Note: the PDK is modified. The flow below ran on ASAP7 with modified .lib files, in which the cells' delays, pin capacitances and power were randomly rescaled. The results are therefore not those of the original ASAP7. The other PDK files (.lef, .gds, wire RC) are unchanged.

`src/rtl/fp_pkg.sv`:
```
// fp_pkg: binary32 constants, field positions and squarer state encoding shared by the fp units
package fp_pkg;
  localparam int FP_BIAS = 127;
  localparam logic [31:0] FP_QNAN = 32'h7FC00000;
  localparam logic [31:0] FP_POS_INF = 32'h7F800000;
  localparam int FP_SIGN_BIT = 31;
  localparam int FP_EXP_HI = 30;
  localparam int FP_EXP_LO = 23;
  localparam int FP_FRAC_HI = 22;
  localparam int FP_FRAC_LO = 0;
  typedef enum logic [1:0] {S_IDLE, S_MUL, S_NORM, S_DONE} fp_sq_state_t;
endpackage

```
`src/rtl/fp_mant_mul_seq.sv`:
```
// fp_mant_mul_seq: iterative shift-add unsigned multiplier, one multiplier bit per clock
module fp_mant_mul_seq #(
  parameter int W = 24
) (
  input  logic           clk,
  input  logic           rst,
  input  logic           start,
  input  logic [W-1:0]   a,
  input  logic [W-1:0]   b,
  output logic           done,
  output logic [2*W-1:0] product
);
  localparam int CW = $clog2(W);
  logic [2*W-1:0] a_sh;
  logic [W-1:0]   b_sh;
  logic [CW-1:0]  cnt;
  logic           run;
  // done flags the cycle whose edge folds in the final partial product
  assign done = run && cnt == CW'(W - 1);
  always_ff @(posedge clk or posedge rst) begin
    if (rst) begin
      a_sh <= '0;
      b_sh <= '0;
      cnt <= '0;
      run <= 1'b0;
      product <= '0;
    end else if (start) begin
      a_sh <= {{W{1'b0}}, a};
      b_sh <= b;
      cnt <= '0;
      run <= 1'b1;
      product <= '0;
    end else if (run) begin
      product <= product + (b_sh[0] ? a_sh : '0);
      a_sh <= a_sh << 1;
      b_sh <= b_sh >> 1;
      cnt <= cnt + 1'b1;
      run <= !done;
    end
  end
endmodule

```
`src/rtl/fp_square.sv`:
```
// fp_square: sequential binary32 squarer with start/done handshake; NaN/Inf/zero short-circuit
module fp_square import fp_pkg::*; #(
  parameter int DATAWIDTH = 32,
  parameter int MANT_W = 24
) (
  input  logic                 clk,
  input  logic                 rst,
  input  logic                 start,
  input  logic [DATAWIDTH-1:0] data_i,
  output logic                 busy,
  output logic                 done,
  output logic [DATAWIDTH-1:0] data_o
);
  fp_sq_state_t     state;
  logic [7:0]       exp_r;
  logic [7:0]       in_exp;
  logic [22:0]      in_frac;
  logic             is_special;
  logic [31:0]      special_val;
  logic             mul_start;
  logic             mul_done;
  logic [2*MANT_W-1:0] prod;
  logic             hi;
  logic [22:0]      frac;
  logic             guard;
  logic             sticky;
  logic [23:0]      rounded;
  logic [9:0]       e_pre;
  logic [9:0]       e_fin;
  logic [31:0]      norm_res;
  assign in_exp = data_i[FP_EXP_HI:FP_EXP_LO];
  assign in_frac = data_i[FP_FRAC_HI:FP_FRAC_LO];
  // subnormals are flushed, so exponent 0 is treated like a true zero
  assign is_special = in_exp == 8'h00 || in_exp == 8'hFF;
  assign special_val = in_exp == 8'hFF ? (|in_frac ? FP_QNAN : FP_POS_INF) : 32'h0;
  assign mul_start = state == S_IDLE && start && !is_special;
  fp_mant_mul_seq #(.W(MANT_W)) u_mul (
    .clk(clk),
    .rst(rst),
    .start(mul_start),
    .a({1'b1, in_frac}),
    .b({1'b1, in_frac}),
    .done(mul_done),
    .product(prod)
  );
  // product lies in [1,4): bit 47 selects which 23 bits form the fraction
  always_comb begin
    hi = prod[47];
    frac = hi ? prod[46:24] : prod[45:23];
    guard = hi ? prod[23] : prod[22];
    sticky = hi ? |prod[22:0] : |prod[21:0];
    rounded = {1'b0, frac} + {23'b0, guard & (sticky | frac[0])};
    e_pre = {1'b0, exp_r, 1'b0} - 10'(FP_BIAS) + {9'b0, hi};
    e_fin = e_pre + {9'b0, rounded[23]};
    norm_res = $signed(e_fin) >= 10'sd255 ? FP_POS_INF :
               $signed(e_fin) <= 10'sd0 ? 32'h0 : {1'b0, e_fin[7:0], rounded[22:0]};
  end
  always_ff @(posedge clk or posedge rst) begin
    if (rst) begin
      state <= S_IDLE;
      exp_r <= '0;
      busy <= 1'b0;
      done <= 1'b0;
      data_o <= '0;
    end else begin
      case (state)
        S_IDLE: if (start) begin
          exp_r <= in_exp;
          if (is_special) begin
            data_o <= special_val;
            done <= 1'b1;
            state <= S_DONE;
          end else begin
            busy <= 1'b1;
            state <= S_MUL;
          end
        end
        S_MUL: if (mul_done) state <= S_NORM;
        S_NORM: begin
          data_o <= norm_res;
          done <= 1'b1;
          busy <= 1'b0;
          state <= S_DONE;
        end
        default: begin
          done <= 1'b0;
          state <= S_IDLE;
        end
      endcase
    end
  end
endmodule

```
`config.mk`:
```
export PLATFORM = asap7
export DESIGN_NAME = fp_square
export DESIGN_NICKNAME = d
export VERILOG_FILES = /design/src/rtl/fp_pkg.sv /design/src/rtl/fp_mant_mul_seq.sv /design/src/rtl/fp_square.sv
export SDC_FILE = /design/constraint.sdc
export NUM_CORES = 1
export LEC_CHECK = 0
export ABC_CLOCK_PERIOD_IN_PS = 440
export BUFFER_PORTS_ARGS = -buffer_cell BUFx2_ASAP7_75t_R
export CELL_PAD_IN_SITES_DETAIL_PLACEMENT = 1
export CELL_PAD_IN_SITES_GLOBAL_PLACEMENT = 1
export CORE_AREA = 1 1 25.5 25.7
export CORNER = TC
export DETAILED_ROUTE_END_ITERATION = 7
export DIE_AREA = 0 0 26.5 26.7
export GPL_TIMING_DRIVEN = 0
export PLACE_DENSITY = 0.8
export SYNTH_ARGS = -nofsm -noshare
export SYNTH_HDL_FRONTEND = slang
export SYNTH_SLANG_ARGS = --single-unit
export TC_NLDM_LIB_FILES = /design/modified/asap7sc7p5t_AO_RVT_TT_nldm_211120.lib /design/modified/asap7sc7p5t_INVBUF_RVT_TT_nldm_220122.lib /design/modified/asap7sc7p5t_OA_RVT_TT_nldm_211120.lib /design/modified/asap7sc7p5t_SIMPLE_RVT_TT_nldm_211120.lib /design/modified/asap7sc7p5t_SEQ_RVT_TT_nldm_220123.lib
```
`constraint.sdc`:
```
# times in ps, capacitances in fF
create_clock -name clk -period 440 [get_ports clk]
set_clock_uncertainty 5 [all_clocks]
set_input_delay 0 -clock clk [delete_from_list [all_inputs] [get_ports clk]]
set_output_delay 0 -clock clk [all_outputs]
set_load 2 [all_outputs]
```
`asap7_excerpts/config.mk`:
```
# From asap7/config.mk (excerpt)
# The design's config.mk overrides what is set with ?=.
export DONT_USE_CELLS          = *x1p*_ASAP7* *xp*_ASAP7*
export DONT_USE_CELLS          += SDF* ICG*
export IO_PLACER_H             ?= M4
export IO_PLACER_V             ?= M5
export PLACE_DENSITY ?= 0.60
export MIN_ROUTING_LAYER       ?= M2
export MIN_CLK_ROUTING_LAYER   ?= M4
export MAX_ROUTING_LAYER       ?= M7
```
`asap7_excerpts/tech.lef`:
```
# From asap7/lef/asap7_tech_1x_201209.lef (excerpt)
LAYER M2
  TYPE ROUTING ;
  DIRECTION HORIZONTAL ;
  WIDTH 0.018 ;
  PITCH 0.045 0.036 ;
END M2
LAYER M3
  TYPE ROUTING ;
  DIRECTION VERTICAL ;
  PITCH 0.036 ;
  WIDTH 0.018 ;
END M3
LAYER M4
  TYPE ROUTING ;
  DIRECTION HORIZONTAL ;
  PITCH 0.048 ;
  WIDTH 0.024 ;
END M4
LAYER M5
  TYPE ROUTING ;
  DIRECTION VERTICAL ;
  PITCH 0.048 ;
  WIDTH 0.024 ;
END M5
LAYER M6
  TYPE ROUTING ;
  DIRECTION HORIZONTAL ;
  PITCH 0.064 ;
  WIDTH 0.032 ;
END M6
LAYER M7
  TYPE ROUTING ;
  DIRECTION VERTICAL ;
  PITCH 0.064 ;
  WIDTH 0.032 ;
  TYPE ROUTING ;
  DIRECTION VERTICAL ;
END M7
# From asap7/lef/asap7sc7p5t_28_R_1x_220121a.lef (excerpt)
SITE asap7sc7p5t
  CLASS CORE ;
  SIZE 0.054 BY 0.270 ;
END asap7sc7p5t
```
`asap7_excerpts/setRC.tcl`:
```
# From asap7/setRC.tcl (excerpt)
# kohm/um and fF/um, for estimates until the routed wires are extracted.
set_layer_rc -layer M2 -resistance 4.62311E-02 -capacitance 1.84542E-01
set_layer_rc -layer M3 -resistance 3.63251E-02 -capacitance 1.53955E-01
set_layer_rc -layer M4 -resistance 2.03083E-02 -capacitance 1.89434E-01
set_layer_rc -layer M5 -resistance 1.93005E-02 -capacitance 1.71593E-01
set_layer_rc -layer M6 -resistance 1.18619E-02 -capacitance 1.76146E-01
set_layer_rc -layer M7 -resistance 1.25311E-02 -capacitance 1.47030E-01
set_wire_rc -signal -resistance 3.23151E-02 -capacitance 1.73323E-01
set_wire_rc -clock -resistance 5.13971E-02 -capacitance 1.44549E-01
```
`asap7_excerpts/modified/cells.lib`:
```
/* modified .lib (not the original values) */
/* Excerpt of the modified library that the flow read. It holds, for a selection of cell families,
   the type with the most total area after synthesis of run 1. It also covers part of the worst
   setup path after synthesis of run 1. Some of that path's arcs have their delay table, with only
   the index points near the path's slews and loads. Where several tables fit an arc's edges, the
   slowest sets its delay; tables that set no delay on this path are left out. The other tables are
   samples, cut to their first index points. Units and nominal conditions, the same in each file,
   are given once. Everything else is left out. */
/* /design/modified/asap7sc7p5t_AO_RVT_TT_nldm_211120.lib (modified) */
library (asap7sc7p5t_AO_RVT_TT_nldm_211120) {
  delay_model : table_lookup;
  capacitive_load_unit (1,ff);
  leakage_power_unit : "1pW";
  time_unit : "1ps";
  voltage_unit : "1V";
  nom_voltage : 0.7;
  lu_table_template (delay_template_7x7_x1) {
    variable_1 : input_net_transition;
    variable_2 : total_output_net_capacitance;
  }
  power_lut_template (power_template_7x7_x1) {
    variable_1 : input_transition_time;
    variable_2 : total_output_net_capacitance;
  }
  cell (AO21x1_ASAP7_75t_R) {
    area : 0.08748;
    leakage_power () {
      value : 63.0932;
    }
    pin (Y) {
      direction : output;
      function : "(A1 * A2) + (B)";
      internal_power () {
        related_pin : "B";
        when : "(!A1 * !A2)";
        rise_power (power_template_7x7_x1) {
          index_1 ("5, 10, 20");
          index_2 ("0.72, 1.44");
          values ( \
            "0.118254, 0.122997", \
            "0.113387, 0.117862", \
            "0.108618, 0.11239" \
          );
        }
      }
    }
    pin (A1) {
      direction : input;
      capacitance : 0.500422;
      rise_capacitance : 0.500422;
      fall_capacitance : 0.492731;
    }
    pin (A2) {
      direction : input;
      capacitance : 0.513018;
      rise_capacitance : 0.513018;
      fall_capacitance : 0.512649;
    }
    pin (B) {
      direction : input;
      capacitance : 0.513663;
      rise_capacitance : 0.508059;
      fall_capacitance : 0.513663;
    }
  }
  cell (AO221x1_ASAP7_75t_R) {
    area : 0.1458;
    pin (Y) {
      direction : output;
      function : "(A1 * A2) + (B1 * B2) + (C)";
      timing () {
        related_pin : "C";
        timing_sense : positive_unate;
        timing_type : combinational;
        when : "(A1 * !A2 * B1 * !B2)";
        cell_fall (delay_template_7x7_x1) {
          index_1 ("5, 10, 20");
          index_2 ("0.72, 1.44, 2.88");
          values ( \
            "20.535, 23.0431, 27.2", \
            "21.4021, 23.9212, 28.0891", \
            "23.1221, 25.6528, 29.8142" \
          );
        }
      }
    }
    pin (A1) {
      direction : input;
      capacitance : 0.424719;
      rise_capacitance : 0.418429;
      fall_capacitance : 0.424719;
    }
    pin (A2) {
      direction : input;
      capacitance : 0.393845;
      rise_capacitance : 0.391853;
      fall_capacitance : 0.393845;
    }
    pin (B1) {
      direction : input;
      capacitance : 0.466052;
      rise_capacitance : 0.465881;
      fall_capacitance : 0.466052;
    }
    pin (B2) {
      direction : input;
      capacitance : 0.436459;
      rise_capacitance : 0.436459;
      fall_capacitance : 0.431465;
    }
    pin (C) {
      direction : input;
      capacitance : 0.433492;
      rise_capacitance : 0.427727;
      fall_capacitance : 0.433492;
    }
  }
}
/* /design/modified/asap7sc7p5t_INVBUF_RVT_TT_nldm_220122.lib (modified) */
library (asap7sc7p5t_INVBUF_RVT_TT_nldm_211120) {
  lu_table_template (delay_template_7x7_x1) {
    variable_1 : input_net_transition;
    variable_2 : total_output_net_capacitance;
  }
  cell (BUFx2_ASAP7_75t_R) {
    area : 0.0729;
    leakage_power () {
      value : 54.5704;
    }
    pin (Y) {
      direction : output;
      function : "A";
    }
    pin (A) {
      direction : input;
      capacitance : 0.55565;
      rise_capacitance : 0.55565;
      fall_capacitance : 0.555599;
    }
  }
  cell (BUFx4f_ASAP7_75t_R) {
    area : 0.11664;
    pin (Y) {
      direction : output;
      function : "A";
      timing () {
        related_pin : "A";
        timing_sense : positive_unate;
        timing_type : combinational;
        cell_fall (delay_template_7x7_x1) {
          index_1 ("40, 80, 160");
          index_2 ("5.76, 11.52, 23.04");
          values ( \
            "36.8028, 42.8519, 53.9339", \
            "46.7509, 52.9834, 64.1904", \
            "60.4534, 67.114, 78.5496" \
          );
        }
      }
    }
    pin (A) {
      direction : input;
      capacitance : 1.04436;
      rise_capacitance : 1.04436;
      fall_capacitance : 1.0439;
    }
  }
  cell (INVx1_ASAP7_75t_R) {
    area : 0.04374;
    leakage_power () {
      value : 30.6953;
    }
    pin (Y) {
      direction : output;
      function : "!A";
      timing () {
        related_pin : "A";
        timing_sense : negative_unate;
        timing_type : combinational;
        cell_rise (delay_template_7x7_x1) {
          index_1 ("5, 10, 20");
          index_2 ("0.72, 1.44");
          values ( \
            "5.11129, 7.28253", \
            "6.43753, 8.59577", \
            "8.57897, 11.2988" \
          );
        }
      }
    }
    pin (A) {
      direction : input;
      capacitance : 0.756312;
      rise_capacitance : 0.756312;
      fall_capacitance : 0.755969;
    }
  }
}
/* /design/modified/asap7sc7p5t_OA_RVT_TT_nldm_211120.lib (modified) */
library (asap7sc7p5t_OA_RVT_TT_nldm_211120) {
  lu_table_template (delay_template_7x7_x1) {
    variable_1 : input_net_transition;
    variable_2 : total_output_net_capacitance;
  }
  cell (OA211x2_ASAP7_75t_R) {
    area : 0.11664;
    leakage_power () {
      value : 63.3784;
    }
    pin (Y) {
      direction : output;
      function : "(A1 * B * C) + (A2 * B * C)";
    }
    pin (A1) {
      direction : input;
      capacitance : 0.561306;
      rise_capacitance : 0.555591;
      fall_capacitance : 0.561306;
    }
    pin (A2) {
      direction : input;
      capacitance : 0.594444;
      rise_capacitance : 0.594149;
      fall_capacitance : 0.594444;
    }
    pin (B) {
      direction : input;
      capacitance : 0.452884;
      rise_capacitance : 0.452884;
      fall_capacitance : 0.445681;
    }
    pin (C) {
      direction : input;
      capacitance : 0.465122;
      rise_capacitance : 0.465122;
      fall_capacitance : 0.455234;
    }
  }
  cell (OAI21x1_ASAP7_75t_R) {
    area : 0.11664;
    pin (Y) {
      direction : output;
      function : "(!A1 * !A2) + (!B)";
      timing () {
        related_pin : "B";
        timing_sense : negative_unate;
        timing_type : combinational;
        when : "(!A1 * A2)";
        cell_rise (delay_template_7x7_x1) {
          index_1 ("20, 40, 80");
          index_2 ("0.72, 1.44, 2.88");
          values ( \
            "7.14288, 8.71631, 11.2807", \
            "9.50172, 11.7433, 15.2753", \
            "12.7091, 15.8248, 20.7098" \
          );
        }
      }
    }
    pin (A1) {
      direction : input;
      capacitance : 1.27926;
      rise_capacitance : 1.27926;
      fall_capacitance : 1.26161;
    }
    pin (A2) {
      direction : input;
      capacitance : 1.09537;
      rise_capacitance : 1.09537;
      fall_capacitance : 1.09529;
    }
    pin (B) {
      direction : input;
      capacitance : 1.43829;
      rise_capacitance : 1.43583;
      fall_capacitance : 1.43829;
    }
  }
}
/* /design/modified/asap7sc7p5t_SIMPLE_RVT_TT_nldm_211120.lib (modified) */
library (asap7sc7p5t_SIMPLE_RVT_TT_nldm_211120) {
  lu_table_template (delay_template_7x7_x1) {
    variable_1 : input_net_transition;
    variable_2 : total_output_net_capacitance;
  }
  power_lut_template (power_template_7x7_x1) {
    variable_1 : input_transition_time;
    variable_2 : total_output_net_capacitance;
  }
  cell (AND2x2_ASAP7_75t_R) {
    area : 0.08748;
    leakage_power () {
      value : 109.344;
    }
    pin (Y) {
      direction : output;
      function : "(A * B)";
    }
    pin (A) {
      direction : input;
      capacitance : 0.478493;
      rise_capacitance : 0.478493;
      fall_capacitance : 0.465402;
    }
    pin (B) {
      direction : input;
      capacitance : 0.521059;
      rise_capacitance : 0.520765;
      fall_capacitance : 0.521059;
    }
  }
  cell (AND3x1_ASAP7_75t_R) {
    area : 0.08748;
    pin (Y) {
      direction : output;
      function : "(A * B * C)";
      timing () {
        related_pin : "B";
        timing_sense : positive_unate;
        timing_type : combinational;
        cell_fall (delay_template_7x7_x1) {
          index_1 ("10, 20");
          index_2 ("2.88, 5.76");
          values ( \
            "26.5536, 37.0295", \
            "30.3402, 40.8469" \
          );
        }
      }
    }
    pin (A) {
      direction : input;
      capacitance : 0.583857;
      rise_capacitance : 0.583211;
      fall_capacitance : 0.583857;
    }
    pin (B) {
      direction : input;
      capacitance : 0.547485;
      rise_capacitance : 0.547485;
      fall_capacitance : 0.53569;
    }
    pin (C) {
      direction : input;
      capacitance : 0.546767;
      rise_capacitance : 0.546767;
      fall_capacitance : 0.533884;
    }
  }
  cell (MAJx2_ASAP7_75t_R) {
    area : 0.13122;
    leakage_power () {
      value : 90.4549;
    }
    pin (Y) {
      direction : output;
      function : "(A * B) + (A * C) + (B * C)";
      timing () {
        related_pin : "A";
        timing_sense : positive_unate;
        timing_type : combinational;
        cell_rise (delay_template_7x7_x1) {
          index_1 ("5, 10");
          index_2 ("1.44, 2.88");
          values ( \
            "23.9872, 28.2436", \
            "25.62, 29.868" \
          );
        }
      }
    }
    pin (A) {
      direction : input;
      capacitance : 0.537856;
      rise_capacitance : 0.537529;
      fall_capacitance : 0.537856;
    }
    pin (B) {
      direction : input;
      capacitance : 1.01494;
      rise_capacitance : 1.00689;
      fall_capacitance : 1.01494;
    }
    pin (C) {
      direction : input;
      capacitance : 0.863109;
      rise_capacitance : 0.863109;
      fall_capacitance : 0.86236;
    }
  }
  cell (NAND2x1_ASAP7_75t_R) {
    area : 0.08748;
    leakage_power () {
      value : 47.4425;
    }
    pin (Y) {
      direction : output;
      function : "(!A) + (!B)";
      timing () {
        related_pin : "A";
        timing_sense : negative_unate;
        timing_type : combinational;
        cell_rise (delay_template_7x7_x1) {
          index_1 ("5, 10, 20");
          index_2 ("0.72, 1.44, 2.88");
          values ( \
            "9.33939, 12.0072, 17.2105", \
            "10.8833, 13.6386, 18.8246", \
            "14.1756, 16.879, 22.1293" \
          );
        }
      }
    }
    pin (A) {
      direction : input;
      capacitance : 1.14861;
      rise_capacitance : 1.14861;
      fall_capacitance : 1.10661;
    }
    pin (B) {
      direction : input;
      capacitance : 1.14878;
      rise_capacitance : 1.14706;
      fall_capacitance : 1.14878;
    }
  }
  cell (NOR2x1_ASAP7_75t_R) {
    area : 0.08748;
    leakage_power () {
      value : 54.1614;
    }
    pin (Y) {
      direction : output;
      function : "(!A * !B)";
      timing () {
        related_pin : "A";
        timing_sense : negative_unate;
        timing_type : combinational;
        cell_rise (delay_template_7x7_x1) {
          index_1 ("5, 10, 20");
          index_2 ("0.72, 1.44");
          values ( \
            "6.64724, 8.65669", \
            "7.72415, 9.74946", \
            "9.43397, 11.6876" \
          );
        }
      }
    }
    pin (A) {
      direction : input;
      capacitance : 1.01137;
      rise_capacitance : 0.97338;
      fall_capacitance : 1.01137;
    }
    pin (B) {
      direction : input;
      capacitance : 1.02735;
      rise_capacitance : 1.02735;
      fall_capacitance : 1.02486;
    }
  }
  cell (OR3x1_ASAP7_75t_R) {
    area : 0.08748;
    leakage_power () {
      value : 44.4539;
    }
    pin (Y) {
      direction : output;
      function : "(A) + (B) + (C)";
      timing () {
        related_pin : "B";
        timing_sense : positive_unate;
        timing_type : combinational;
        cell_fall (delay_template_7x7_x1) {
          index_1 ("10, 20, 40");
          index_2 ("0.72, 1.44");
          values ( \
            "34.8561, 39.2306", \
            "37.7786, 42.1549", \
            "43.2446, 47.6742" \
          );
        }
      }
      timing () {
        related_pin : "C";
        timing_sense : positive_unate;
        timing_type : combinational;
        cell_fall (delay_template_7x7_x1) {
          index_1 ("20, 40, 80");
          index_2 ("1.44, 2.88, 5.76, 11.52");
          values ( \
            "42.4002, 49.6295, 62.1906, 85.5354", \
            "46.9427, 54.2219, 66.7477, 90.1408", \
            "53.573, 61.105, 73.8484, 97.3731" \
          );
        }
      }
    }
    pin (A) {
      direction : input;
      capacitance : 0.67432;
      rise_capacitance : 0.67432;
      fall_capacitance : 0.67193;
    }
    pin (B) {
      direction : input;
      capacitance : 0.630491;
      rise_capacitance : 0.617587;
      fall_capacitance : 0.630491;
    }
    pin (C) {
      direction : input;
      capacitance : 0.630817;
      rise_capacitance : 0.616709;
      fall_capacitance : 0.630817;
    }
  }
  cell (TIEHIx1_ASAP7_75t_R) {
    area : 0.04374;
    leakage_power () {
      value : 0.333197;
    }
    pin (H) {
      direction : output;
      function : "1";
    }
  }
  cell (XNOR2x2_ASAP7_75t_R) {
    area : 0.16038;
    leakage_power () {
      value : 115.903;
    }
    pin (Y) {
      direction : output;
      function : "(A * B) + (!A * !B)";
      timing () {
        related_pin : "A";
        timing_sense : positive_unate;
        timing_type : combinational;
        when : "B";
        cell_rise (delay_template_7x7_x1) {
          index_1 ("5, 10");
          index_2 ("1.44, 2.88");
          values ( \
            "22.5675, 26.3761", \
            "23.7574, 27.5655" \
          );
        }
      }
      internal_power () {
        related_pin : "B";
        when : "!A";
        rise_power (power_template_7x7_x1) {
          index_1 ("5, 10, 20");
          index_2 ("1.44, 2.88");
          values ( \
            "0.617011, 0.626887", \
            "0.612022, 0.621489", \
            "0.604677, 0.614143" \
          );
        }
      }
    }
    pin (A) {
      direction : input;
      capacitance : 0.894843;
      rise_capacitance : 0.890922;
      fall_capacitance : 0.894843;
    }
    pin (B) {
      direction : input;
      capacitance : 0.86512;
      rise_capacitance : 0.86512;
      fall_capacitance : 0.768908;
    }
  }
}
/* /design/modified/asap7sc7p5t_SEQ_RVT_TT_nldm_220123.lib (modified) */
library (asap7sc7p5t_SEQ_RVT_TT_nldm_220123) {
  lu_table_template (delay_template_7x7) {
    variable_1 : input_net_transition;
    variable_2 : total_output_net_capacitance;
  }
  power_lut_template (passive_power_template_7x1) {
    variable_1 : input_transition_time;
  }
  cell (DFFASRHQNx1_ASAP7_75t_R) {
    area : 0.37908;
    leakage_power () {
      value : 173.133;
    }
    pin (QN) {
      direction : output;
      function : "IQN";
      timing () {
        related_pin : "CLK";
        timing_sense : non_unate;
        timing_type : rising_edge;
        cell_fall (delay_template_7x7) {
          index_1 ("5, 10, 20");
          index_2 ("2.88, 5.76");
          values ( \
            "82.0036, 98.3873", \
            "84.1134, 100.497", \
            "88.2136, 104.6" \
          );
        }
      }
    }
    pin (CLK) {
      direction : input;
      capacitance : 0.430496;
      rise_capacitance : 0.430496;
      fall_capacitance : 0.428819;
      internal_power () {
        when : "(!D * !RESETN * !SETN * !QN)";
        rise_power (passive_power_template_7x1) {
          index_1 ("5, 10");
          values ( \
            "0.528688, 0.522934" \
          );
        }
      }
    }
    pin (D) {
      direction : input;
      capacitance : 0.522361;
      rise_capacitance : 0.522361;
      fall_capacitance : 0.519642;
    }
    pin (RESETN) {
      direction : input;
      capacitance : 0.688005;
      rise_capacitance : 0.688005;
      fall_capacitance : 0.685711;
    }
    pin (SETN) {
      direction : input;
      capacitance : 1.00389;
      rise_capacitance : 1.00183;
      fall_capacitance : 1.00389;
    }
    ff (IQN,IQNN) {
      clear : "!SETN";
      clocked_on : "CLK";
      next_state : "!D";
      preset : "!RESETN";
    }
  }
}
```
(results with the modified .lib)
## Use of the excerpt's cells after synthesis of run 1

Instances and area:

| cell type | count | area (um^2) |
|---|---|---|
| DFFASRHQNx1 | 169 | 64.065 |
| AO21x1 | 187 | 16.359 |
| XNOR2x2 | 77 | 12.349 |
| OA211x2 | 99 | 11.547 |
| BUFx2 | 158 | 11.518 |
| NAND2x1 | 123 | 10.760 |
| OR3x1 | 101 | 8.835 |
| AND2x2 | 85 | 7.436 |
| INVx1 | 156 | 6.823 |
| NOR2x1 | 71 | 6.211 |
| AO221x1 | 39 | 5.686 |
| AND3x1 | 56 | 4.899 |
| MAJx2 | 37 | 4.855 |
| OAI21x1 | 39 | 4.549 |
| BUFx4f | 1 | 0.117 |
| TIEHIx1 | 1 | 0.044 |
| types not in the excerpt (31) | 496 | 61.455 |
| total | 1895 | 237.508 |

## Slew, load and delay along the worst setup path after synthesis of run 1

OpenSTA, ideal clock, no wires.

- Path type: reg-to-reg
- Launch clock arrival: 0.0 ps

Arc by arc:

| cell type | timing arc | transitions | input slew (ps) | output load (fF) | arc delay (ps) |
|---|---|---|---|---|---|
| DFFASRHQNx1 | CLK->QN | rise->fall | 0.0 | 3.05 | 80.9 |
| BUFx4f | A->Y | fall->fall | 47.9 | 8.87 | 42.0 |
| BUFx3 | A->Y | fall->fall | 23.3 | 7.13 | 34.9 |
| OR5x1 | E->Y | fall->fall | 23.5 | 0.54 | 58.3 |
| AND3x1 | B->Y | fall->fall | 18.0 | 3.10 | 30.4 |
| OR3x1 | C->Y | fall->fall | 26.3 | 3.88 | 55.4 |
| OR3x1 | B->Y | fall->fall | 39.7 | 0.43 | 41.4 |
| AO221x1 | C->Y | fall->fall | 13.0 | 1.90 | 25.8 |
| OR4x1 | D->Y | fall->fall | 14.0 | 1.44 | 51.8 |
| OAI21x1 | B->Y | fall->rise | 23.7 | 0.67 | 7.5 |
| OR3x2 | A->Y | rise->rise | 11.1 | 0.52 | 18.8 |

- Arrival time: 447.3 ps
- Data required time: 412.2 ps
- Setup slack: -35.0 ps

(results with the modified .lib)
==> results_dict.tcl, run 1 <==
set metrics [dict create \
    run_status "finished, violations left" \
    failing_checks "negative setup slack" \
    grt.total_usage 0.138 \
    post_layout_instance_area_um2 291 \
    vdd.ir_drop.worst_mv 6.39 \
    setup_viol 55 \
    floorplan.initialDensity 0.395 \
    finish.net_count 2438 \
    grt_pass1_wl_mm 11.9 \
    worst_slew_margin_rel 0.208 \
    area_growth_from_synthesis_to_layout_pct 22.7 \
    part_of_the_total_power_dissipated_in_the_clock_network 0.085 \
    cell_internal_pwr_uw 5240 \
    cts.sinks 169 \
    grt.overflow.total 0 \
    core_area_um2 601 \
    detail_route.wirelength_mm 8.31 \
    hold_viol_final 0 \
    placedInstanceArea_um2 257 \
    antenna_cells_inserted 0 \
    final_period_minus_worst_setup_slack_ps 509 \
    fp-row-count 91 \
    crit_path_max_fo 9 \
    clk_latency_ps 103 \
    place.detailed.hpwl_mm 5.71 \
    yosysSeqAreaShare 0.270 \
    worst_hold_margin_ps 0.369 \
    switching_share 0.334 \
    element_type_at_the_critical_path_end "flip-flop" \
    drt_first_iter_violations 571 \
    post_synth_inst_count 1895 \
    power.static_leakage_uw 0.115 \
    critical_path_arrival_ps 577 \
    final_antenna_net_count 0 \
    htreeDepth 4 \
    min-delay-path-class "primary input to asynchronous set/reset pin" \
    post-route-period-util 1.16 \
    post_synth_instance_area_um2 238 \
    warnings_from_yosys 1 \
    first_global_vias 19856 \
    number_of_register_bits_inferred_by_synthesis 169 \
    drt-wirelength-per-cell_um 3.20 \
    fraction_of_layout_cells_with_a_size_suffix_above_1 0.460 \
    buffer_ports.inserted 66 \
    die-area_um2 708 \
    gp_congestion 0.630 \
    cp-start-kind "flip-flop" \
    count_of_different_cell_masters_after_synthesis 47 \
    firstDrtPassIters 4 \
    numCtsBuffers 17 \
    seq_power_share 0.218 \
    worst-slew-pin-transition_ps 253 \
    criticalPathCategory "flip-flop to flip-flop" \
    ctsRootBufferMaster "BUFx8_ASAP7_75t_R" \
    netSwitchingPower_uw 2620 \
    vias 22019 \
    detail_route.drc_violations 0 \
    synth-async-reset-ratio 1.00 \
    p_comb_frac 0.697 \
    post_synth.cell_area_avg_um2 0.125 \
    pin_count_of_the_biggest_net_entering_global_routing 67 \
    clk_pin_slew_worst_paths_ps 17 \
    multi_input_comb_area_um2 155 \
    register_area_um2 64.1 \
    utilization 0.485 \
    ioPinCount 69 \
    number_of_max_capacitance_violations_reported 0 \
    critPathRequiredTime_ps 509 \
    die_w_um 26.5 \
    power.density_cell_area_mw_per_mm2 27000 \
    timing_max_transition_violations_final 0 \
    worst_slack_ps -68.7 \
    detailedPlace.worstSlack_ps -124 \
    fp.dieH_um 26.7 \
    tritoncts "built" \
    fmax_mhz 1970 \
    setup_repair_after_global_routing_missed_its_margin "yes" \
    vias_per_cell 8.48 \
    fillers 4062 \
    clk_path_buf_depth 2 \
    dominantRegCellSynth "DFFASRHQNx1_ASAP7_75t_R" \
]
## synth_stat cells (10+ instances only)
library cell | count | area (µm²)
OA21x2_ASAP7_75t_R | 78 | 7.96
INVx1_ASAP7_75t_R | 156 | 6.82
OAI22x1_ASAP7_75t_R | 12 | 1.75
XOR2x2_ASAP7_75t_R | 23 | 3.69
AO21x1_ASAP7_75t_R | 187 | 16.4
NOR2x1_ASAP7_75t_R | 71 | 6.21
OR2x2_ASAP7_75t_R | 82 | 7.17
OA31x2_ASAP7_75t_R | 10 | 2.19
NOR3x1_ASAP7_75t_R | 14 | 2.25
AND4x1_ASAP7_75t_R | 17 | 1.74
OR4x1_ASAP7_75t_R | 59 | 6.02
MAJx2_ASAP7_75t_R | 37 | 4.86
OR3x1_ASAP7_75t_R | 101 | 8.84
AOI211x1_ASAP7_75t_R | 18 | 3.15
AO32x1_ASAP7_75t_R | 18 | 2.10
NAND2x1_ASAP7_75t_R | 123 | 10.8
OA211x2_ASAP7_75t_R | 99 | 11.5
BUFx3_ASAP7_75t_R | 15 | 1.31
AND3x1_ASAP7_75t_R | 56 | 4.90
OAI21x1_ASAP7_75t_R | 39 | 4.55
BUFx2_ASAP7_75t_R | 158 | 11.5
OR5x1_ASAP7_75t_R | 21 | 2.45
AO22x1_ASAP7_75t_R | 21 | 2.76
AO221x1_ASAP7_75t_R | 39 | 5.69
AND2x2_ASAP7_75t_R | 85 | 7.44
XNOR2x2_ASAP7_75t_R | 77 | 12.3
AOI21x1_ASAP7_75t_R | 37 | 4.32
AO31x2_ASAP7_75t_R | 11 | 2.57
DFFASRHQNx1_ASAP7_75t_R | 169 | 64.1
## worst max-delay path: stages, from the launching register on
cell	delay, ps
DFFASRHQNx1_ASAP7_75t_R	93
BUFx6f_ASAP7_75t_R	44
BUFx12f_ASAP7_75t_R	30
BUFx12f_ASAP7_75t_R	26
OR5x1_ASAP7_75t_R	64
AND3x2_ASAP7_75t_R	33
AO21x2_ASAP7_75t_R	24
OR3x1_ASAP7_75t_R	37
AO221x1_ASAP7_75t_R	28
OR4x1_ASAP7_75t_R	54
OAI21x1_ASAP7_75t_R	8
OR3x2_ASAP7_75t_R	20
## registers in the layout, indices dropped and copies added, names as in the netlist
register	cells
u_mul.product	48
u_mul.cnt	5
state	2
u_mul.b_sh	24
done	1
u_mul.a_sh	48
busy	1
data_o	31
u_mul.run	1
exp_r	8
## through the flow
step | std cells | power [µW] | TNS (ps)
final | 2598 | 7860 | -1772
after detailed placement | 2313 | 6580 | -3810
after global routing | 2598 | 8010 | -2093
after CTS | 2564 | 7580 | -1874
after floorplan | 2063 | 5990 | -144
after global placement | 2311 | 6530 | -4552
## layout make-up
class                           count  area share
Timing Repair Buffer              334      0.0976
Tie cell                          170      0.0255
Clock inverter                     10     0.00305
Tap cell                          182      0.0182
Inverter                          156      0.0237
Sequential cell                   169       0.220
Buffer                            168      0.0580
Clock buffer                       22      0.0223
Multi-Input combinational cell   1387       0.532
## cells by family (layout without fill, tap and decap cells)
logic type / Yosys count / in the layout / synth area share
and+or+nand+nor: 644 / 645 / 0.252
AOI/OAI and AO/OA: 600 / 600 / 0.298
buffers and inverters: 338 / 690 / 0.0886
DFF: 169 / 169 / 0.270
xor gates and xnor gates: 105 / 105 / 0.0712
adders and majority gates: 37 / 37 / 0.0204
other: 2 / 170 / 0.000368
## repair_timing
item	CTS	global route
hold buffers	167	0
endpoints found under the hold margin	206	0
cloned	4	3
setup buffers	49	47
gates resized for setup	108	65
pin swaps	47	113
endpoints found under the setup margin	68	103
## cells in the final DEF, fill, tap and decap left out, types with 10 or more instances in the layout
| master | count |
|---|---|
| OR3x1_ASAP7_75t_R | 100 |
| AO32x1_ASAP7_75t_R | 17 |
| NAND2x1_ASAP7_75t_R | 118 |
| TIEHIx1_ASAP7_75t_R | 169 |
| AO221x1_ASAP7_75t_R | 37 |
| DFFASRHQNx1_ASAP7_75t_R | 169 |
| OA31x2_ASAP7_75t_R | 10 |
| OR2x2_ASAP7_75t_R | 81 |
| AO21x1_ASAP7_75t_R | 178 |
| NOR3x1_ASAP7_75t_R | 14 |
| MAJx2_ASAP7_75t_R | 37 |
| OA21x2_ASAP7_75t_R | 78 |
| BUFx12f_ASAP7_75t_R | 22 |
| INVx1_ASAP7_75t_R | 152 |
| AO22x2_ASAP7_75t_R | 13 |
| OAI21x1_ASAP7_75t_R | 39 |
| XNOR2x2_ASAP7_75t_R | 77 |
| AOI211x1_ASAP7_75t_R | 18 |
| AND3x1_ASAP7_75t_R | 48 |
| NOR2x1_ASAP7_75t_R | 63 |
| OR5x1_ASAP7_75t_R | 21 |
| BUFx2_ASAP7_75t_R | 349 |
| AND2x2_ASAP7_75t_R | 77 |
| OR4x1_ASAP7_75t_R | 58 |
| OAI22x1_ASAP7_75t_R | 12 |
| AOI21x1_ASAP7_75t_R | 37 |
| BUFx16f_ASAP7_75t_R | 16 |
| AO31x2_ASAP7_75t_R | 11 |
| BUFx6f_ASAP7_75t_R | 30 |
| XOR2x2_ASAP7_75t_R | 23 |
| AND4x1_ASAP7_75t_R | 16 |
| OA211x2_ASAP7_75t_R | 99 |
| BUFx3_ASAP7_75t_R | 95 |
## layer usage
layer	part of all wire	wire, µm	global-route usage	up-vias
M2	0.33	2770	0.299	12428
M3	0.52	4330	0.302	1827
M5	0.026	212	0.0373	9
M7	0.0029	24	0.00175	-
M6	0.00024	2	0	8
M1	-	-	-	7583
M4	0.12	974	0.0287	164
## power groups by stage
stage | clock network, µW | registers (µW) | logic, µW
2_1_floorplan | 0 | 1710 | 4280
3_3_place_gp | 0 | 1740 | 4790
3_5_place_dp | 0 | 1740 | 4840
4_1_cts | 671 | 1710 | 5200
5_1_grt | 687 | 1730 | 5600
6_report | 669 | 1720 | 5480
## worst paths after layout
kind | endpoint | cells past startpoint | slack [ps] | from
worst max-delay path | u_mul.product[43] | 11 | -69 | u_mul.b_sh[0]
worst min-delay path | u_mul.b_sh[4] | 6 | 0.4 | rst
worst max register to register | u_mul.product[43] | 11 | -69 | u_mul.b_sh[0]
worst min register to register | data_o[22] | 1 | 59 | data_o[22]
max in group asynchronous | u_mul.product[42] | 8 | 204 | rst
min in group clk | u_mul.a_sh[19] | 7 | 12 | data_i[19]
No activity file was read; power rests on OpenSTA's default activity.
==> run 2: changes to the inputs <==
--- a/config.mk
+++ b/config.mk
@@ -6,16 +6,18 @@
 export NUM_CORES = 1
 export LEC_CHECK = 0
 export ABC_CLOCK_PERIOD_IN_PS = 440
-export BUFFER_PORTS_ARGS = -buffer_cell BUFx2_ASAP7_75t_R
 export CELL_PAD_IN_SITES_DETAIL_PLACEMENT = 1
 export CELL_PAD_IN_SITES_GLOBAL_PLACEMENT = 1
-export CORE_AREA = 1 1 25.5 25.7
+export CORE_AREA = 1 1 25.6 25.8
 export CORNER = TC
 export DETAILED_ROUTE_END_ITERATION = 7
-export DIE_AREA = 0 0 26.5 26.7
+export DIE_AREA = 0 0 26.6 26.8
+export DONT_BUFFER_PORTS = 1
 export GPL_TIMING_DRIVEN = 0
-export PLACE_DENSITY = 0.8
+export PLACE_DENSITY = 0.79
 export SYNTH_ARGS = -nofsm -noshare
 export SYNTH_HDL_FRONTEND = slang
+export SYNTH_HIERARCHICAL = 1
+export SYNTH_MINIMUM_KEEP_SIZE = 0
 export SYNTH_SLANG_ARGS = --single-unit
 export TC_NLDM_LIB_FILES = /design/modified/asap7sc7p5t_AO_RVT_TT_nldm_211120.lib /design/modified/asap7sc7p5t_INVBUF_RVT_TT_nldm_220122.lib /design/modified/asap7sc7p5t_OA_RVT_TT_nldm_211120.lib /design/modified/asap7sc7p5t_SIMPLE_RVT_TT_nldm_211120.lib /design/modified/asap7sc7p5t_SEQ_RVT_TT_nldm_220123.lib
(results with the modified .lib)
==> run 2 against run 1 <==
  * The flow finishes with violations (negative hold slack, negative setup slack)
  * Synthesized cell count up 2.7%
  * Cell count down 0.96%
  * Non-clock buffer count decreased by 70
  * Synthesized area increased by 0.65%
  * Total power fell by 83%
  * Sequential share of layout area increased by 0.60 points
  * Register-to-register slack lost 85 ps
  * Worst setup slack lost 85 ps
  * Die area increased by 0.75%
  * Final area is 2.6% lower
  * Flip-flop and latch count unchanged
  * Routed wire length shrank 6.3%
  * Critical path type unchanged
  * Highest routed layer is now M6
==> results_dict.tcl, run 2 <==
set metrics [dict create \
    final_antenna_net_count 0 \
    floorplan.initialDensity 0.396 \
    warnings_from_yosys 33 \
    gp_congestion 0.602 \
    layout_top_registers "u_mul/a_sh: 48 flops, u_mul/product: 48 flops, data_o: 31 flops" \
    fp-row-count 91 \
    finalPower_uw 1320 \
    power.static_leakage_uw 0.141 \
    number_of_register_bits_inferred_by_synthesis 169 \
    place.detailed.hpwl_mm 5.49 \
    grt.overflow.total 0 \
    synth-async-reset-ratio 1.00 \
    multi_input_comb_area_um2 154 \
    layout.cells.most_common_list "BUFx2_ASAP7_75t_R, AO21x1_ASAP7_75t_R, TIEHIx1_ASAP7_75t_R, DFFASRHQNx1_ASAP7_75t_R, INVx1_ASAP7_75t_R" \
    setup_viol 42 \
    post_synth_inst_count 1947 \
    timing.critical_path.slowest_stage_cell "DFFASRHQNx1_ASAP7_75t_R" \
    min-delay-path-class "primary input to asynchronous set/reset pin" \
    drt_first_iter_violations 518 \
    worst_hold_margin_ps -4.24 \
    criticalPathCategory "flip-flop to flip-flop" \
    synth.area.top_cells "DFFASRHQNx1_ASAP7_75t_R, AO21x1_ASAP7_75t_R, XNOR2x2_ASAP7_75t_R, NAND2x1_ASAP7_75t_R, BUFx2_ASAP7_75t_R" \
    timing_max_transition_violations_final 0 \
    critical_path.most_common_cell "BUFx12f_ASAP7_75t_R" \
    mostFrequentLayoutCell "BUFx2_ASAP7_75t_R" \
    final_period_minus_worst_setup_slack_ps 594 \
    placedInstanceArea_um2 254 \
    post-route-period-util 1.35 \
    fp.dieH_um 26.8 \
    die-area_um2 713 \
    vias 21357 \
    antenna_cells_inserted 0 \
    worst_slack_ps -154 \
    first_global_vias 19345 \
    placed_cells_incl_taps 2300 \
    run_status "finished, violations left" \
    synthDominantAreaCellType "DFFASRHQNx1_ASAP7_75t_R" \
    post_layout_instance_area_um2 284 \
    detail_route.drc_violations 0 \
    fmax_mhz 1680 \
    die_w_um 26.6 \
    buffer_ports.inserted 0 \
    number_of_max_capacitance_violations_reported 0 \
    area_growth_from_synthesis_to_layout_pct 18.7 \
    critPathRequiredTime_ps 507 \
    worst-slew-pin-transition_ps 272 \
    register_area_um2 64.1 \
    grt.total_usage 0.129 \
    yosysSeqAreaShare 0.268 \
    max_stage_delay_ps 82 \
    count_of_different_cell_masters_after_synthesis 50 \
    hold_viol_final 4 \
    drt-wirelength-per-cell_um 3.03 \
    failing_checks "negative hold slack, negative setup slack" \
    worst_slew_margin_rel 0.151 \
    clk_latency_ps 107 \
    ctsRootBufferMaster "BUFx8_ASAP7_75t_R" \
    cp-start-kind "flip-flop" \
    grt_pass1_wl_mm 11.4 \
    cts.sinks 169 \
    vdd.ir_drop.worst_mv 2.62 \
    synth_common_cells "AO21x1_ASAP7_75t_R, BUFx2_ASAP7_75t_R, INVx1_ASAP7_75t_R" \
    post_synth.cell_area_avg_um2 0.123 \
    numCtsBuffers 17 \
    ioPinCount 69 \
    vias_per_cell 8.30 \
    netlist.area_leader.share 0.268 \
    setup_repair_after_global_routing_missed_its_margin "yes" \
    pin_count_of_the_biggest_net_entering_global_routing 60 \
    dominantRegCellSynth "DFFASRHQNx1_ASAP7_75t_R" \
    tritoncts "built" \
    post_synth_instance_area_um2 239 \
    clk_path_buf_depth 2 \
    finish.net_count 2415 \
    firstDrtPassIters 4 \
    element_type_at_the_critical_path_end "flip-flop" \
    htreeDepth 4 \
    detail_route.wirelength_mm 7.79 \
    core_area_um2 604 \
    fraction_of_layout_cells_with_a_size_suffix_above_1 0.427 \
    power.density_cell_area_mw_per_mm2 4640 \
    yosysMostFrequentCell "AO21x1_ASAP7_75t_R" \
    timing.critical_path.cells "BUFx6f -> BUFx12f -> BUFx12f -> BUFx12f -> BUFx12f -> OR3x1 -> FAx1 -> INVx1 -> OR3x1 -> OA221x2 -> OR3x1 -> AO211x2 -> NAND3x2 -> XOR2x2 -> AND2x4 -> XNOR2x2 -> AND2x2" \
    final_cell_count_no_fill 2573 \
    crit_path_max_fo 5 \
    critical_path_arrival_ps 661 \
    clk_pin_slew_worst_paths_ps 17 \
    fillers 4068 \
]
==> run 2: cell count changes after synthesis, sizes merged, moves of 7 or more <==
cell	change
OA22	+7
AOI211	-9
OA211	-13
NAND2	+31
AND3	+18
AND2	+8
NOR3	-8
INV	+20
AOI21	-15
NOR2	+12
OA21	-10
==> run 2: logic make-up after synthesis <==
| logic type | synth area share |
|---|---|
| compound gates | 0.271 |
| xor+xnor | 0.0725 |
| fa+ha+maj | 0.0234 |
| buf+inv | 0.0915 |
| flops | 0.268 |
| other cells | 0.000549 |
| simple gates | 0.273 |
==> run 2: path summary, 6_finish.rpt <==
kind	slack, ps	cells past startpoint	endpoint	start
min in group clk	-0.2	5	data_o[22]	data_i[6]
hold reg to reg	63	1	data_o[1]	data_o[1]
setup reg to reg	-154	17	u_mul/product[16]	u_mul/b_sh[0]
setup / recovery	-154	17	u_mul/product[16]	u_mul/b_sh[0]
hold / removal	-4	5	state[0]	rst
max in group asynchronous	321	8	u_mul/b_sh[13]	rst
==> run 2: per-layer routing <==
metal | vias up | track usage | wire, µm | part of all wire
M7 | - | 0 | 0 | 0
M6 | 0 | 0 | 3 | 0.00039
M5 | 2 | 0.0285 | 189 | 0.024
M4 | 123 | 0.0259 | 757 | 0.097
M3 | 1415 | 0.286 | 4130 | 0.53
M2 | 12302 | 0.280 | 2710 | 0.35
M1 | 7515 | - | - | -
==> run 2: stage by stage <==
stage          setup slack [ps]   util  TNS [ps]
6_report                   -154  0.470     -3963
5_1_grt                    -173  0.470     -4519
4_1_cts                    -160  0.467     -4077
3_5_place_dp               -246  0.421     -7062
3_3_place_gp               -237  0.419     -6734
2_1_floorplan              -166      -     -3370
==> run 2: power by group <==
part,internal (µW),switching [µW]
logic,40.6,34.9
clock network,524,203
registers,513,1.80
==> run 2: area by class of cell <==
type	instances	share of cell area
timing repair buffer	249	0.0718
multi-input combinational	1411	0.544
inverter	176	0.0281
buffer	183	0.0565
tie	172	0.0265
sequential	169	0.226
clock buffer	28	0.0276
tap	182	0.0187
clock inverter	3	0.000925
==> run 2: what timing repair did <==
| action | CTS | global route |
|---|---|---|
| hold endpoints to repair | 258 | 0 |
| cloned | 0 | 2 |
| gates resized for setup | 57 | 34 |
| pin swaps | 56 | 43 |
| setup endpoints to repair | 73 | 61 |
| setup buffers | 33 | 7 |
| hold buffers | 206 | 0 |
==> run 2: worst max-delay path, delay by kind of cell (launching register included) <==
kind / cells / cell delay, ps
buf+inv: 6 / 136
flops: 1 / 82
simple gates: 6 / 187
xor+xnor: 2 / 61
fa+ha+maj: 1 / 38
compound gates: 2 / 49
==> run 3: changes to the inputs <==
--- a/config.mk
+++ b/config.mk
@@ -8,16 +8,14 @@
 export ABC_CLOCK_PERIOD_IN_PS = 440
 export CELL_PAD_IN_SITES_DETAIL_PLACEMENT = 1
 export CELL_PAD_IN_SITES_GLOBAL_PLACEMENT = 1
-export CORE_AREA = 1 1 25.6 25.8
+export CORE_AREA = 1 1 25.5 25.7
 export CORNER = TC
 export DETAILED_ROUTE_END_ITERATION = 7
-export DIE_AREA = 0 0 26.6 26.8
+export DIE_AREA = 0 0 26.5 26.7
 export DONT_BUFFER_PORTS = 1
 export GPL_TIMING_DRIVEN = 0
-export PLACE_DENSITY = 0.79
+export PLACE_DENSITY_LB_ADDON = 0.1
 export SYNTH_ARGS = -nofsm -noshare
 export SYNTH_HDL_FRONTEND = slang
-export SYNTH_HIERARCHICAL = 1
-export SYNTH_MINIMUM_KEEP_SIZE = 0
 export SYNTH_SLANG_ARGS = --single-unit
 export TC_NLDM_LIB_FILES = /design/modified/asap7sc7p5t_AO_RVT_TT_nldm_211120.lib /design/modified/asap7sc7p5t_INVBUF_RVT_TT_nldm_220122.lib /design/modified/asap7sc7p5t_OA_RVT_TT_nldm_211120.lib /design/modified/asap7sc7p5t_SIMPLE_RVT_TT_nldm_211120.lib /design/modified/asap7sc7p5t_SEQ_RVT_TT_nldm_220123.lib
(results with the modified .lib)
==> run 3 against run 2 <==
  * The run ends with negative setup slack unresolved
  * Sequential share of layout area fell by 0.61 points
  * Maximum frequency rose by 15%
  * Via count rose by 1.9%
  * Largest power group is now combinational cells
==> results_dict.tcl, run 3 (same netlist as run 1, synthesis figures left out) <==
set metrics [dict create \
    run_status "finished, violations left" \
    failing_checks "negative setup slack" \
    detail_route.wirelength_mm 8.77 \
    placedInstanceArea_um2 252 \
    drt_first_iter_violations 522 \
    first_global_vias 19248 \
    setup_repair_after_global_routing_missed_its_margin "yes" \
    final_cell_count_no_fill 2586 \
    worst_hold_margin_ps 9.94 \
    switching_share 0.339 \
    die-area_um2 708 \
    fmax_mhz 1940 \
    cell_internal_pwr_uw 5160 \
    ioPinCount 69 \
    clk_path_buf_depth 2 \
    numCtsBuffers 17 \
    finish.net_count 2426 \
    core_area_um2 601 \
    fillers 4115 \
    register_area_um2 64.1 \
    power.density_cell_area_mw_per_mm2 26800 \
    min-delay-path-class "primary input to flip-flop" \
    grt_pass1_wl_mm 12.3 \
    vias_per_cell 8.41 \
    setup.worst_path.start "u_mul.b_sh[0]" \
    hold_viol_final 0 \
    ctsRootBufferMaster "BUFx8_ASAP7_75t_R" \
    critical_path_arrival_ps 584 \
    worst_r2r_startpoint "u_mul.b_sh[0]" \
    area_growth_from_synthesis_to_layout_pct 22.7 \
    power.static_leakage_uw 0.115 \
    layout_top_registers "u_mul.a_sh: 48 flops, u_mul.product: 48 flops, data_o: 31 flops" \
    buffer_ports.inserted 0 \
    layout.cells.most_common_list "BUFx2_ASAP7_75t_R, AO21x1_ASAP7_75t_R, DFFASRHQNx1_ASAP7_75t_R, TIEHIx1_ASAP7_75t_R, INVx1_ASAP7_75t_R" \
    part_of_the_total_power_dissipated_in_the_clock_network 0.085 \
    cts.sinks 169 \
    firstDrtPassIters 4 \
    number_of_max_capacitance_violations_reported 0 \
    seq_power_share 0.219 \
    worst_slew_margin_rel 0.482 \
    multi_input_comb_area_um2 155 \
    finalPower_uw 7800 \
    place.detailed.hpwl_mm 6.05 \
    floorplan.initialDensity 0.395 \
    die_w_um 26.5 \
    fp.dieH_um 26.7 \
    detail_route.drc_violations 0 \
    element_type_at_the_critical_path_end "flip-flop" \
    ff2ff_setup_slack_ps -76 \
    min-delay-start "data_i[22]" \
    setup_viol 64 \
    htreeDepth 4 \
    pin_count_of_the_biggest_net_entering_global_routing 65 \
    clk_pin_slew_worst_paths_ps 18 \
    timing.critical_path.cells "BUFx6f -> BUFx12f -> OR5x1 -> AND3x2 -> OR2x2 -> OR3x1 -> OR2x2 -> AO21x2 -> XNOR2x1 -> OR3x1 -> AND3x1" \
    fraction_of_layout_cells_with_a_size_suffix_above_1 0.456 \
    fp-row-count 91 \
    grt.total_usage 0.147 \
    vias 21761 \
    antenna_cells_inserted 0 \
    gp_congestion 0.626 \
    p_comb_frac 0.696 \
    mostFrequentLayoutCell "BUFx2_ASAP7_75t_R" \
    endpoint "u_mul.product[37]" \
    post-route-period-util 1.17 \
    grt.overflow.total 0 \
    post_layout_instance_area_um2 292 \
    timing_max_transition_violations_final 0 \
    criticalPathCategory "flip-flop to flip-flop" \
    reg2reg_depth 11 \
    worst-slew-pin-transition_ps 166 \
    crit_path_max_fo 7 \
    max_stage_delay_ps 96 \
    timing.critical_path.slowest_stage_cell "DFFASRHQNx1_ASAP7_75t_R" \
    placed_cells_incl_taps 2247 \
    clk_latency_ps 101 \
    critPathRequiredTime_ps 508 \
    r2r-end "u_mul.product[37]" \
    drt-wirelength-per-cell_um 3.39 \
    vdd.ir_drop.worst_mv 6.64 \
    final_antenna_net_count 0 \
    final_period_minus_worst_setup_slack_ps 516 \
    cp-start-kind "flip-flop" \
    netSwitchingPower_uw 2640 \
    utilization 0.485 \
    tritoncts "built" \
    worst_slack_ps -76.0 \
]
run 3: changes by cell type in the layout (fill, tap and decap cells not counted), moves of 13 or more:
cell                 change
INVx2_ASAP7_75t_R       -14
BUFx2_ASAP7_75t_R       -28
NOR2x1_ASAP7_75t_R      -16
BUFx6f_ASAP7_75t_R      +18
AO22x1_ASAP7_75t_R      -15
NAND2x1_ASAP7_75t_R     -36
AND2x2_ASAP7_75t_R      -15
AOI21x1_ASAP7_75t_R     +15
AND3x1_ASAP7_75t_R      -21
OA211x2_ASAP7_75t_R     +13
BUFx3_ASAP7_75t_R       +51
run 3: per-layer routing:
layer / share of wire / wire length (µm) / global-route usage / vias up
M1: - / - / - / 7556
M2: 0.36 / 3140 / 0.317 / 12677
M3: 0.52 / 4570 / 0.319 / 1360
M4: 0.091 / 795 / 0.0338 / 166
M5: 0.031 / 274 / 0.0403 / 2
M6: 0 / 0 / 0 / 0
M7: 0 / 0 / 0.000796 / -
run 3: layout make-up:
class | instances | area share
multi-input cells | 1387 | 0.531
tie cells | 170 | 0.0255
plain buffers | 167 | 0.0546
clock inverters | 13 | 0.00860
clock buffers | 19 | 0.0200
inverters | 156 | 0.0237
flip-flops and latches | 169 | 0.220
well taps | 182 | 0.0182
repair buffers | 323 | 0.0984
run 3: timing repair:
item                                   CTS  global route
cloned                                   7             1
hold buffers                           207             0
setup endpoints to repair              102           113
pin swaps                              117            71
setup buffers                           80            28
endpoints found under the hold margin  255             0
run 3: metrics by stage:
stage / setup WS [ps] / TNS, ps
finish: -76.0 / -2041
global route: -82.7 / -2516
CTS: -70.7 / -1866
detailed placement: -142 / -4693
global placement: -150 / -5328
floorplan: -22.6 / -144
run 3: worst min-delay path by stage:
stage	end	slack, ps	cells past startpoint
5_1_grt	u_mul.a_sh[22]	6	7
6_report	u_mul.b_sh[22]	10	7
3_3_place_gp	u_mul.b_sh[15]	-5	1
4_1_cts	u_mul.b_sh[2]	0.8	7
2_1_floorplan	u_mul.a_sh[10]	-5	1
3_5_place_dp	u_mul.b_sh[9]	-11	1
run 3: power by group through the flow:
| stage | Sequential [µW] | Clock (µW) | Combinational (µW) |
|---|---|---|---|
| final | 1710 | 664 | 5430 |
| after detailed placement | 1730 | 0 | 4820 |
| after global placement | 1740 | 0 | 4790 |
| after floorplan | 1710 | 0 | 4280 |
| after CTS | 1710 | 670 | 5290 |
| after global routing | 1720 | 687 | 5560 |
run 3: worst max-delay path: cells and delay by family (launching register included):
kind | cells | cell delay [ps]
AND/OR/NAND/NOR | 7 | 258
XOR/XNOR | 1 | 23
buffers and inverters | 2 | 72
AO/OA/AOI/OAI | 1 | 27
flip-flops | 1 | 96
